**config.mk**
```make
export PLATFORM = asap7
export DESIGN_NAME = tnn_neuron_sched
export DESIGN_NICKNAME = d
export VERILOG_FILES = /design/src/rtl/tnn_sched_pkg.sv /design/src/rtl/tnn_cfg_table.sv /design/src/rtl/tnn_neuron_sched.sv
export SDC_FILE = /design/constraint.sdc
export NUM_CORES = 1
export LEC_CHECK = 0
export BUFFER_PORTS_ARGS = -buffer_cell BUFx2_ASAP7_75t_R
export CORE_MARGIN = 1.2
export CORE_UTILIZATION = 24
export CORNER = TC
export DETAILED_ROUTE_END_ITERATION = 6
export HOLD_SLACK_MARGIN = 5.0
export PLACE_DENSITY = 0.45
export SLEW_MARGIN = 20
export SYNTH_ARGS = -nofsm -noshare
export SYNTH_HDL_FRONTEND = slang
export SYNTH_SLANG_ARGS = --single-unit
```
**constraint.sdc**
```tcl
# times in ps, capacitances in fF
create_clock -name clk -period 420 [get_ports clk]
set_clock_uncertainty 10 [all_clocks]
set_input_delay 0 -clock clk [delete_from_list [all_inputs] [get_ports clk]]
set_output_delay 0 -clock clk [all_outputs]
set_load 2 [all_outputs]
```
**src/rtl/tnn_sched_pkg.sv**
```systemverilog
// Shared types for the TNN neuron scheduler.
// Operand width, slot count and FSM encoding.
package tnn_sched_pkg;

  localparam int FEAT_W = 3;
  localparam int N_OPS  = 5;

  typedef enum logic [1:0] {
    IDLE,
    RUN,
    DRAIN,
    DONE
  } state_t;

  typedef logic [FEAT_W-1:0] op_t;
  typedef logic [2:0]        slot_t;

endpackage

```
**src/rtl/tnn_cfg_table.sv**
```systemverilog
// Per-neuron feature routing table with guarded writes.
// Read side yields the five operands of one neuron.
import tnn_sched_pkg::*;

module tnn_cfg_table #(
  parameter int NUM_FEAT    = 11,
  parameter int NUM_NEURONS = 8,
  parameter int IDX_W       = 4,
  parameter int NW          = 3
) (
  input  logic                       clk,
  input  logic                       rst,
  input  logic                       wr_allow,
  input  logic                       cfg_we,
  input  logic [NW-1:0]              cfg_neuron,
  input  slot_t                      cfg_slot,
  input  logic [IDX_W-1:0]           cfg_idx,
  output logic                       cfg_err,
  input  logic [NW-1:0]              rd_neuron,
  input  logic [NUM_FEAT*FEAT_W-1:0] feat,
  output op_t  [N_OPS-1:0]           ops
);

  logic [IDX_W-1:0] tbl [NUM_NEURONS][N_OPS];
  logic             wr_ok;

  assign wr_ok = wr_allow && (cfg_slot < slot_t'(N_OPS));

  always_ff @(posedge clk) begin
    if (rst) begin
      cfg_err <= 1'b0;
      for (int n = 0; n < NUM_NEURONS; n++)
        for (int s = 0; s < N_OPS; s++)
          tbl[n][s] <= IDX_W'(s);
    end else begin
      cfg_err <= cfg_we && !wr_ok;
      if (cfg_we && wr_ok)
        tbl[cfg_neuron][cfg_slot] <= cfg_idx;
    end
  end

  // Indices past the last feature fall through to zero.
  always_comb begin
    for (int s = 0; s < N_OPS; s++) begin
      ops[s] = '0;
      for (int f = 0; f < NUM_FEAT; f++)
        if (tbl[rd_neuron][s] == IDX_W'(f))
          ops[s] = feat[f*FEAT_W +: FEAT_W];
    end
  end

endmodule

```
**src/rtl/tnn_neuron_sched.sv**
```systemverilog
// Time-multiplexes one threshold-neuron core over a layer.
// Captures a feature vector, sweeps neurons, returns decisions.
import tnn_sched_pkg::*;

module tnn_neuron_sched #(
  parameter int NUM_FEAT    = 11,
  parameter int NUM_NEURONS = 8,
  parameter int IDX_W       = $clog2(NUM_FEAT+1),
  localparam int NW         = $clog2(NUM_NEURONS)
) (
  input  logic                       clk,
  input  logic                       rst,
  input  logic                       in_valid,
  output logic                       in_ready,
  input  logic [NUM_FEAT*FEAT_W-1:0] in_feat,
  output logic                       out_valid,
  input  logic                       out_ready,
  output logic [NUM_NEURONS-1:0]     out_vec,
  input  logic                       cfg_we,
  input  logic [NW-1:0]              cfg_neuron,
  input  slot_t                      cfg_slot,
  input  logic [IDX_W-1:0]           cfg_idx,
  output logic                       cfg_err,
  output op_t                        core_a,
  output op_t                        core_b,
  output op_t                        core_c,
  output op_t                        core_d,
  output op_t                        core_e,
  input  logic                       core_out
);

  state_t                     state, state_nx;
  logic [NW-1:0]              n;
  logic [NUM_FEAT*FEAT_W-1:0] feat_q;
  op_t  [N_OPS-1:0]           ops;
  logic                       last;

  assign last = (n == NW'(NUM_NEURONS-1));

  tnn_cfg_table #(
    .NUM_FEAT    (NUM_FEAT),
    .NUM_NEURONS (NUM_NEURONS),
    .IDX_W       (IDX_W),
    .NW          (NW)
  ) u_tbl (
    .clk        (clk),
    .rst        (rst),
    .wr_allow   ((state == IDLE) && !in_valid),
    .cfg_we     (cfg_we),
    .cfg_neuron (cfg_neuron),
    .cfg_slot   (cfg_slot),
    .cfg_idx    (cfg_idx),
    .cfg_err    (cfg_err),
    .rd_neuron  (n),
    .feat       (feat_q),
    .ops        (ops)
  );

  always_ff @(posedge clk) begin
    if (rst) state <= IDLE;
    else     state <= state_nx;
  end

  always_comb begin
    state_nx = state;
    unique case (state)
      IDLE:  if (in_valid)  state_nx = RUN;
      RUN:   if (last)      state_nx = DRAIN;
      DRAIN:                state_nx = DONE;
      DONE:  if (out_ready) state_nx = IDLE;
      default:              state_nx = IDLE;
    endcase
  end

  always_comb begin
    in_ready  = (state == IDLE);
    out_valid = (state == DONE);
  end

  // core_out reflects the operands loaded on the previous edge.
  always_ff @(posedge clk) begin
    if (rst) begin
      n       <= '0;
      feat_q  <= '0;
      out_vec <= '0;
      core_a  <= '0;
      core_b  <= '0;
      core_c  <= '0;
      core_d  <= '0;
      core_e  <= '0;
    end else begin
      unique case (state)
        IDLE: begin
          if (in_valid) begin
            feat_q <= in_feat;
            n      <= '0;
          end
        end
        RUN: begin
          core_a <= ops[0];
          core_b <= ops[1];
          core_c <= ops[2];
          core_d <= ops[3];
          core_e <= ops[4];
          n      <= n + NW'(1);
          if (n != '0)
            out_vec[n - NW'(1)] <= core_out;
        end
        DRAIN: out_vec[NUM_NEURONS-1] <= core_out;
        DONE: begin
          if (out_ready) begin
            core_a <= '0;
            core_b <= '0;
            core_c <= '0;
            core_d <= '0;
            core_e <= '0;
          end
        end
        default: ;
      endcase
    end
  end

endmodule
```
==> results of run 1 <==
## stage by stage
step / hold slack [ps] / cell area, um2 / setup slack [ps] / std cells
3_3_place_gp: 23.7 / 200 / 7.81 / 1867
5_1_grt: 8.21 / 225 / -1.51 / 2118
4_1_cts: 5.54 / 222 / 1.91 / 2106
6_report: 7.36 / 225 / 4.27 / 2118
2_1_floorplan: 5.66 / 193 / 42.1 / 1615
3_5_place_dp: 24.2 / 200 / 5.20 / 1867
## registers in the layout, summed over array words and instances, names as in the netlist, named ones only
| signal | flops |
|---|---|
| core_e | 3 |
| out_vec | 8 |
| state | 2 |
| core_a | 3 |
| feat_q | 33 |
| core_d | 3 |
| n | 3 |
| core_c | 3 |
| core_b | 3 |
| u_tbl.tbl | 160 |
| u_tbl.cfg_err | 1 |
## worst max-delay path by stage
stage	end	slack, ps	depth (start not counted)
final	core_e[2]	4	11
after floorplan	core_d[1]	42	11
after CTS	core_b[1]	2	9
after global placement	core_b[2]	8	9
after detailed placement	core_b[2]	5	9
after global routing	core_e[0]	-2	10
## cell type report
class | instances | share of cell area, %
clock buffer | 23 | 2.66
inverter | 200 | 3.92
tap | 261 | 3.39
sequential | 225 | 29.2
timing repair buffer | 339 | 11.9
clock inverter | 3 | 0.299
multi-input combinational | 1067 | 48.6
## report_power, final
group / internal (mW) / total, mW / switching [mW]
clock: 0.304 / 0.557 / 0.254
sequential: 0.659 / 0.685 / 0.0259
combinational: 0.150 / 0.320 / 0.170
total: 1.11 / 1.56 / 0.450
## cell usage in the layout, fill, tap and decap left out, types with 5 or more instances in the layout
master    instances
NOR2x1           22
OR3x1           128
OR2x2            13
AO21x1          129
BUFx6f           10
OR3x2             7
OA211x2         138
OA31x2            6
NAND2x2          13
AND2x4            8
AND3x1           43
AOI21x1          20
BUFx3            37
OAI21x1          66
NAND2x1         158
NAND3x1          10
OA22x2            5
OR5x1             5
AND2x2           47
AO32x1           21
BUFx16f          13
OA21x2          143
AO221x1          10
AND4x1           18
OR4x1            34
BUFx2           288
INVx1           198
DFFHQNx1        224
## tightest hold or removal path: cells and delay by family
| kind | cells | cell delay (ps) |
|---|---|---|
| buffers and inverters | 2 | 78 |
| AOI/OAI and AO/OA | 1 | 42 |
## routing by layer
layer,up-vias,global-route usage [%],part of all wire (%)
M6,0,0,0
M3,744,14.7,48
M1,6108,-,-
M4,87,1.33,6.6
M2,8984,17.7,43
M5,0,0.885,1.9
M7,-,0,0
## what timing repair did
item / in CTS / in global routing
setup buffers: 0 / 10
resized for setup: 0 / 18
hold endpoints to repair: 210 / 0
hold buffers: 213 / 0
endpoints found under the setup margin: 0 / 14
## cell families after synthesis
logic type | Yosys count
flops | 225
simple gates | 511
buf+inv | 324
compound gates | 555
==> summary.md, run 1 <==
| Metric | Value |
|---|---|
| Worst-path fanout max | 28 |
| Total length of routed M3 wires | 2810 um |
| FF-to-FF End | core_e[2] |
| CTS root buf | BUFx8 |
| Leak | 228 nW |
| Setup violators final | 0 |
| Worst Hold Depth | 3 |
| Fmax | 2410 MHz |
| CTS tree | built |
| Layout Nets | 1898 |
| IO Port Bufs | 74 |
| Worst Setup Start Kind | flop |
| Period minus WS final | 416 ps |
| Row count | 104 |
| Wire length on M4 | 382 um |
| Hpwl dp | 3990 um |
| Die area | 947 um2 |
| Post-synthesis simple-gate area fraction | 24.4% |
| Mapped Nets | 1664 |
| P&R area growth vs syn | 16.3% |
| Hold path start | cfg_idx[3] |
| GP Congestion | 0.572 |
| Drt first-iter violations | 372 |
| Cell count after synthesis | 1615 |
| IO Count | 75 |
| Max-cap violations | 0 |
| PwrDens | 6960 nW/um2 |
| Crit-path slowest cell | DFFHQNx3 |
| Post-route antenna net violation count | 0 |
| Status | finished, final reports clean |
| Footprint of the multi-input gates | 109 um2 |
| Sequential element share of the synthesized area | 34.0% |
| Post-layout power | 1.56 mW |
| Compound-Gate Fraction of Synth Area | 31.7% |
| Cell with the most instances after synthesis | DFFHQNx1 |
| FF-to-FF setup slack | 4 ps |
| #FFs+latches synth | 225 |
| Crit-path cells | BUFx3 > BUFx10 > INVx3 > OA211x2 > OR3x2 > AND2x4 > BUFx2 > OR3x1 > AO21x1 > AOI21x1 > AO211x2 |
| Distinct cells, synth | 40 |
| Util after Layout | 28.3% |
| Req. time, crit path | 481 ps |
| Gr usage total | 7.18% |
| Cell depth of the worst flop-to-flop path | 11 |
| DIE WIDTH | 30.8 um |
| Top post-synthesis cells by count | 225 x DFFHQNx1, 199 x INVx1, 167 x NAND2x1, 143 x OA21x2, 138 x OA211x2 |
| GR Overflow Total | 0 |
| Xor and xnor fraction of the mapped netlist area | 0% |
| Final Cycle Share | 99.0% |
| Mean Syn Cell Area | 0.120 um2 |
| Clock Sink Count | 225 |
| Initial Util | 24.3% |
| Crit Path Class | reg -> reg |
| Skew-Pair Late Insertion Delay | 89 ps |
| Ranking of synthesized cells by area | DFFHQNx1 34%, OA211x2 8.3%, NAND2x1 7.6%, OA21x2 7.6%, OR3x1 5.9% |
| Worst Max-Slew Pin Slew | 196 ps |
| Crit path max-delay family | simple AND/OR/NAND/NOR gates |
| CTS HTree Levels | 1 |
| Peak VDD IR | 2550 uV |
| Layout cell share with drive strength beyond 1 | 40.7% |
| Yosys top cell area share | 34.0% |
| Ys Warns | 1 |
| Pin count of the biggest net entering global routing | 103 |
| DIE HEIGHT | 30.8 um |
| Diodes inserted | 0 |
| Crit. End Element | flop |
| Worst path bufs/invs | 4 |
| Vias in the first global route | 14140 |
| Largest family of logic cells by synthesized area | compound AO/OA/AOI/OAI gates |
| Clock transition at path regs | 17 ps |
| Synth async-reset ratio | 0% |
| Num CTS Buffers | 16 |
| Setup TNS | 0 ps |
| Drt wl/cell | 2.74 um |
| Global-route wire length before repair | 8450 um |
| RSZ-0062 raised after global routing | true |
| DRC | 0 |
| TritonRoute pass-1 iters | 5 |
| Critical Path AT | 476 ps |
| Slew HR | 38.6% |
| Post-synthesis adder-cell area fraction | 0% |
| WL final | 5800 um |
| DRT M2 WL | 2500 um |
| Top FF cell, synth | DFFHQNx1 |
| Type of the worst min-delay path | in -> reg |
| DR vias | 15923 |
| Bufs on Longest Clock Path | 3 |
| Total area of sequential cells | 65.6 um2 |
| Post-synth top area cell | DFFHQNx1 |
| Worst hold endpoint | u_tbl.tbl[1][19] |
| Placeable Area | 795 um2 |
| Cell Area, Synth | 193 um2 |
| Fillcell total | 3639 |
| CP max stage delay | 77 ps |
| Final Hold Viols | 0 |
| Post-DR vias/cell | 7.52 |
| Pins Over Slew Limit | 0 |
(Power assumes the default switching activity.)
==> run 2: changes to the inputs <==
--- a/config.mk
+++ b/config.mk
@@ -9,6 +9,7 @@
 export CORE_MARGIN = 1.2
 export CORE_UTILIZATION = 24
 export CORNER = TC
+export CTS_CLUSTER_DIAMETER = 25
 export DETAILED_ROUTE_END_ITERATION = 6
 export HOLD_SLACK_MARGIN = 5.0
 export PLACE_DENSITY = 0.45
==> constraint.sdc (replaced) <==
# times in ps, capacitances in fF
create_clock -name clk -period 420 [get_ports clk]
set_clock_uncertainty 10 [all_clocks]
set_input_delay 105 -clock clk [delete_from_list [all_inputs] [get_ports clk]]
set_output_delay 105 -clock clk [all_outputs]
set_load 2 [all_outputs]
==> summary.md, run 2 (synthesized netlist as in run 1, its figures left out) <==
| Metric | Value |
|---|---|
| Peak VDD IR | 2680 uV |
| Wire length on M4 | 385 um |
| Period minus WS final | 410 ps |
| Fillcell total | 3570 |
| Final Hold Viols | 0 |
| Top Registers | u_tbl.tbl x160, feat_q x33, out_vec x8 |
| TritonRoute pass-1 iters | 5 |
| Cell depth of the worst flop-to-flop path | 10 |
| CTS HTree Levels | 1 |
| Layout Nets | 1698 |
| CTS tree | built |
| Crit. End Element | flop |
| Pins Over Slew Limit | 0 |
| IO Count | 75 |
| Slew HR | 39.9% |
| Fmax | 2440 MHz |
| Setup violators final | 0 |
| Post-route antenna net violation count | 0 |
| Clock transition at path regs | 16 ps |
| Int Power | 1.08 mW |
| Bufs on Longest Clock Path | 3 |
| Final Cycle Share | 97.6% |
| P&R area growth vs syn | 8.71% |
| Design area | 210 um2 |
| Drt wl/cell | 2.92 um |
| Initial Util | 24.3% |
| Total length of routed M3 wires | 2600 um |
| Register with the most flip-flops | u_tbl.tbl |
| Critical Path AT | 472 ps |
| Clock power frac | 35.9% |
| Post-DR vias/cell | 7.80 |
| Sw power | 430 uW |
| Global-route wire length before repair | 8080 um |
| Setup TNS | 0 ps |
| DP Area | 202 um2 |
| Skew-Pair Late Insertion Delay | 90 ps |
| PwrDens | 7180 nW/um2 |
| GR Overflow Total | 0 |
| Gr usage total | 6.91% |
| Placeable Area | 795 um2 |
| Max-cap violations | 0 |
| Worst Max-Slew Pin Slew | 192 ps |
| Num CTS Buffers | 16 |
| DIE WIDTH | 30.8 um |
| FF-to-FF End | core_b[2] |
| End point of the critical path | core_b[2] |
| Net Sw Frac | 28.5% |
| Commonest non-fill, non-tap cells in the layout | 224 x DFFHQNx1, 198 x INVx1, 166 x NAND2x1 |
| Layout cell share with drive strength beyond 1 | 33.0% |
| DRC | 0 |
| Hpwl dp | 4000 um |
| FF-to-FF setup slack | 10 ps |
| Type of the worst min-delay path | in -> reg |
| Clock Sink Count | 225 |
| Sequential Power Share | 45.4% |
| Worst-path fanout max | 18 |
| Status | finished, final reports clean |
| DRT M2 WL | 2510 um |
| Combinational Power Share | 18.7% |
| Drt first-iter violations | 403 |
| Vias in the first global route | 13097 |
| Max reg flops | 160 |
| Diodes inserted | 0 |
| RSZ-0062 raised after global routing | false |
| Hold-fix buffer count after cts | 0 |
| Worst Hold Depth | 3 |
| IO Port Bufs | 74 |
| GP Congestion | 0.573 |
| Crit Path Class | reg -> reg |
| WL final | 5620 um |
| Setup bufs post-CTS | 0 |
| Pin count of the biggest net entering global routing | 123 |
| CTS root buf | BUFx8 |
| Req. time, crit path | 482 ps |
| Worst Setup Start Kind | flop |
| Commonest non-fill, non-tap cell in the layout | DFFHQNx1 |
| Leak | 215 nW |
| DR vias | 14974 |
| DIE HEIGHT | 30.8 um |
| Row count | 104 |
| Die area | 947 um2 |
## run 2: cell count changes in the layout (fill, tap and decap cells not counted), moves of 2 or more
cell	before	now
AND2x4	8	6
BUFx6f	10	14
BUFx3	37	46
OR3x2	7	4
NAND2x1	158	166
OR3x1	128	131
BUFx2	288	78
NAND2x2	13	6
## run 2: stage by stage
| step | setup slack [ps] | util [%] | hold WS, ps | power, mW | instances |
|---|---|---|---|---|---|
| after detailed placement | 5.98 | 25.5 | 56.5 | 0.981 | 1889 |
| after global placement | 4.76 | 25.5 | 55.5 | 0.982 | 1889 |
| after global routing | 1.82 | 26.4 | 34.0 | 1.55 | 1920 |
| after floorplan | 42.1 | - | 54.1 | 0.926 | 1615 |
| final | 10.1 | 26.4 | 38.8 | 1.51 | 1920 |
| after CTS | 4.62 | 26.3 | 32.5 | 1.51 | 1917 |
## run 2: worst min-delay path by stage
| stage | from | to | slack, ps |
|---|---|---|---|
| after floorplan | u_tbl.tbl[2][12] | u_tbl.tbl[2][12] | 54 |
| final | out_ready | state[1] | 39 |
| after CTS | out_ready | state[1] | 33 |
| after global placement | u_tbl.tbl[6][12] | u_tbl.tbl[6][12] | 56 |
| after global routing | out_ready | state[1] | 34 |
| after detailed placement | u_tbl.tbl[6][12] | u_tbl.tbl[6][12] | 57 |
## run 2: worst max-delay path: stages (launching register included)
cell and delay (ps):
DFFHQNx3 67, BUFx6f 29, BUFx6f 30, NAND2x1 11, OA211x2 37, OR3x2 51
NAND2x2 26, AND4x1 41, AO32x1 33, OA31x2 29, OA221x2 22
## run 2: power groups by stage
stage / Clock (mW) / Combinational (mW) / Sequential (mW)
5_1_grt: 0.569 / 0.295 / 0.683
6_report: 0.541 / 0.282 / 0.684
3_5_place_dp: 0 / 0.277 / 0.704
3_3_place_gp: 0 / 0.277 / 0.704
2_1_floorplan: 0 / 0.235 / 0.691
4_1_cts: 0.548 / 0.278 / 0.684
## run 2: timing repair
action | CTS | global route
endpoints found under the hold margin | 0 | 0
endpoints found under the setup margin | 0 | 5
resized for setup | 0 | 4
## run 2: layout make-up
type	count	area, um2	area share [%]
Clock inverter	2	0.394	0.188
Timing Repair Buffer	139	12.9	6.14
Tap cell	261	7.61	3.62
Clock buffer	26	6.02	2.87
Multi-Input combinational cell	1067	109	51.7
Inverter	200	8.81	4.19
Sequential cell	225	65.6	31.3
## run 2: layer usage
metal	GRT usage (%)	vias to the layer above	share of wire, %
M1	-	5710	-
M2	17.5	8471	45
M3	13.4	699	46
M4	1.56	92	6.9
M5	1.03	2	2.1
M6	0	0	0
M7	0	-	0
==> run 3: changes to the inputs <==
--- a/config.mk
+++ b/config.mk
@@ -13,6 +13,7 @@
 export DETAILED_ROUTE_END_ITERATION = 6
 export HOLD_SLACK_MARGIN = 5.0
 export PLACE_DENSITY = 0.45
+export RECOVER_POWER = 25
 export SLEW_MARGIN = 20
 export SYNTH_ARGS = -nofsm -noshare
 export SYNTH_HDL_FRONTEND = slang
==> summary.md, run 3 (synthesized netlist as in run 1, its figures left out) <==
| Metric | Value |
|---|---|
| Status | finished, final reports clean |
| Worst Setup Start Kind | flop |
| Leak | 214 nW |
| Footprint of the multi-input gates | 109 um2 |
| Num CTS Buffers | 16 |
| DIE WIDTH | 30.8 um |
| TritonRoute pass-1 iters | 5 |
| Req. time, crit path | 482 ps |
| GP Congestion | 0.573 |
| Drt wl/cell | 2.92 um |
| Total area of sequential cells | 65.6 um2 |
| Register with the most flip-flops | u_tbl.tbl |
| Crit. End Element | flop |
| Gr usage total | 6.91% |
| Highest routed metal layer | M6 |
| CTS root buf | BUFx8 |
| Cell depth of the worst flop-to-flop path | 10 |
| Placeable Area | 795 um2 |
| PwrDens | 7190 nW/um2 |
| FF-to-FF setup slack | 9 ps |
| Max reg flops | 160 |
| CTS tree | built |
| Top Registers | u_tbl.tbl x160, feat_q x33, out_vec x8 |
| Commonest non-fill, non-tap cells in the layout | 224 x DFFHQNx1, 198 x INVx1, 166 x NAND2x1 |
| Max-cap violations | 0 |
| Die area | 947 um2 |
| Row count | 104 |
| WL final | 5610 um |
| Clock Sink Count | 225 |
| Commonest non-fill, non-tap cell in the layout | DFFHQNx1 |
| DRT M2 WL | 2510 um |
| Slew HR | 6.00% |
| Crit Path Class | reg -> reg |
| Setup TNS | 0 ps |
| IO Count | 75 |
| Period minus WS final | 411 ps |
| Worst Hold Depth | 3 |
| Total length of routed M3 wires | 2600 um |
| Type of the worst min-delay path | in -> reg |
| Post-DR vias/cell | 7.80 |
| Layout cell share with drive strength beyond 1 | 33.0% |
| Global-route wire length before repair | 8080 um |
| Diodes inserted | 0 |
| GR Overflow Total | 0 |
| Worst-path fanout max | 18 |
| FF-to-FF End | core_b[2] |
| P&R area growth vs syn | 8.49% |
| Setup violators final | 0 |
| Fmax | 2430 MHz |
| CTS HTree Levels | 1 |
| DIE HEIGHT | 30.8 um |
| Critical Path AT | 473 ps |
| Final Hold Viols | 0 |
| Pin count of the biggest net entering global routing | 123 |
| Clock transition at path regs | 16 ps |
| Drt first-iter violations | 435 |
| Initial Util | 24.3% |
| DRC | 0 |
| Vias in the first global route | 13097 |
| End point of the critical path | core_b[2] |
| Hpwl dp | 4000 um |
| Pins Over Slew Limit | 0 |
| Post-route antenna net violation count | 0 |
| Bufs on Longest Clock Path | 3 |
| Wire length on M4 | 387 um |
| Worst Max-Slew Pin Slew | 301 ps |
| Peak VDD IR | 2670 uV |
| DR vias | 14974 |
| Hold WS | 38.5 ps |
| Skew-Pair Late Insertion Delay | 88 ps |
| RSZ-0062 raised after global routing | false |
| Final Cycle Share | 98.0% |
| IO Port Bufs | 74 |
| Fillcell total | 3575 |
| Layout Nets | 1698 |
-- run 3: final cells by class --
cell class              instances  share of cell area (%)
repair buffers                139                    5.95
flip-flops and latches        225                    31.3
well taps                     261                    3.63
multi-input cells            1067                    51.8
inverters                     200                    4.20
clock buffers                  26                    2.87
clock inverters                 2                   0.188
-- run 3: worst min-delay path by stage --
stage,from,endpoint,slack (ps)
after floorplan,u_tbl.tbl[2][12],u_tbl.tbl[2][12],54
after global placement,u_tbl.tbl[6][12],u_tbl.tbl[6][12],56
after detailed placement,u_tbl.tbl[6][12],u_tbl.tbl[6][12],57
after CTS,out_ready,state[1],33
after global routing,out_ready,state[1],34
final,out_ready,state[1],38
-- run 3: critical path: stages (launching register included) --
cell	delay [ps]
DFFHQNx3	67
BUFx6f	29
BUFx6f	30
NAND2x1	11
OA211x2	37
OR3x2	51
NAND2x2	27
AND4x1	41
AO32x1	33
OA31x2	29
OA221x2	22
-- run 3: what timing repair did --
| item | 4_1_cts | 5_1_grt |
|---|---|---|
| gates resized for setup | 0 | 4 |
| hold buffers | 0 | 0 |
| setup buffers | 0 | 0 |
| setup endpoints to repair | 0 | 5 |
-- run 3: metal layers --
metal	GRT usage [%]	vias up
M1	-	5710
M2	17.5	8473
M3	13.4	699
M4	1.56	90
M5	1.03	2
M6	0	0
M7	0	-
-- run 3: power breakdown --
| group | switching (mW) | internal (mW) | leakage, nW |
|---|---|---|---|
| clock | 0.246 | 0.296 | 9.39 |
| sequential | 0.0246 | 0.659 | 49.3 |
| combinational | 0.159 | 0.120 | 155 |
-- run 3: metrics by stage --
stage	utilization (%)	power [mW]	instance area [um2]	setup WS, ps	instances
2_1_floorplan	-	0.926	193	42.1	1615
3_3_place_gp	25.5	0.982	202	4.76	1889
3_5_place_dp	25.5	0.981	202	5.98	1889
4_1_cts	26.3	1.51	209	4.62	1917
5_1_grt	26.4	1.55	210	1.82	1920
6_report	26.4	1.51	210	8.60	1920
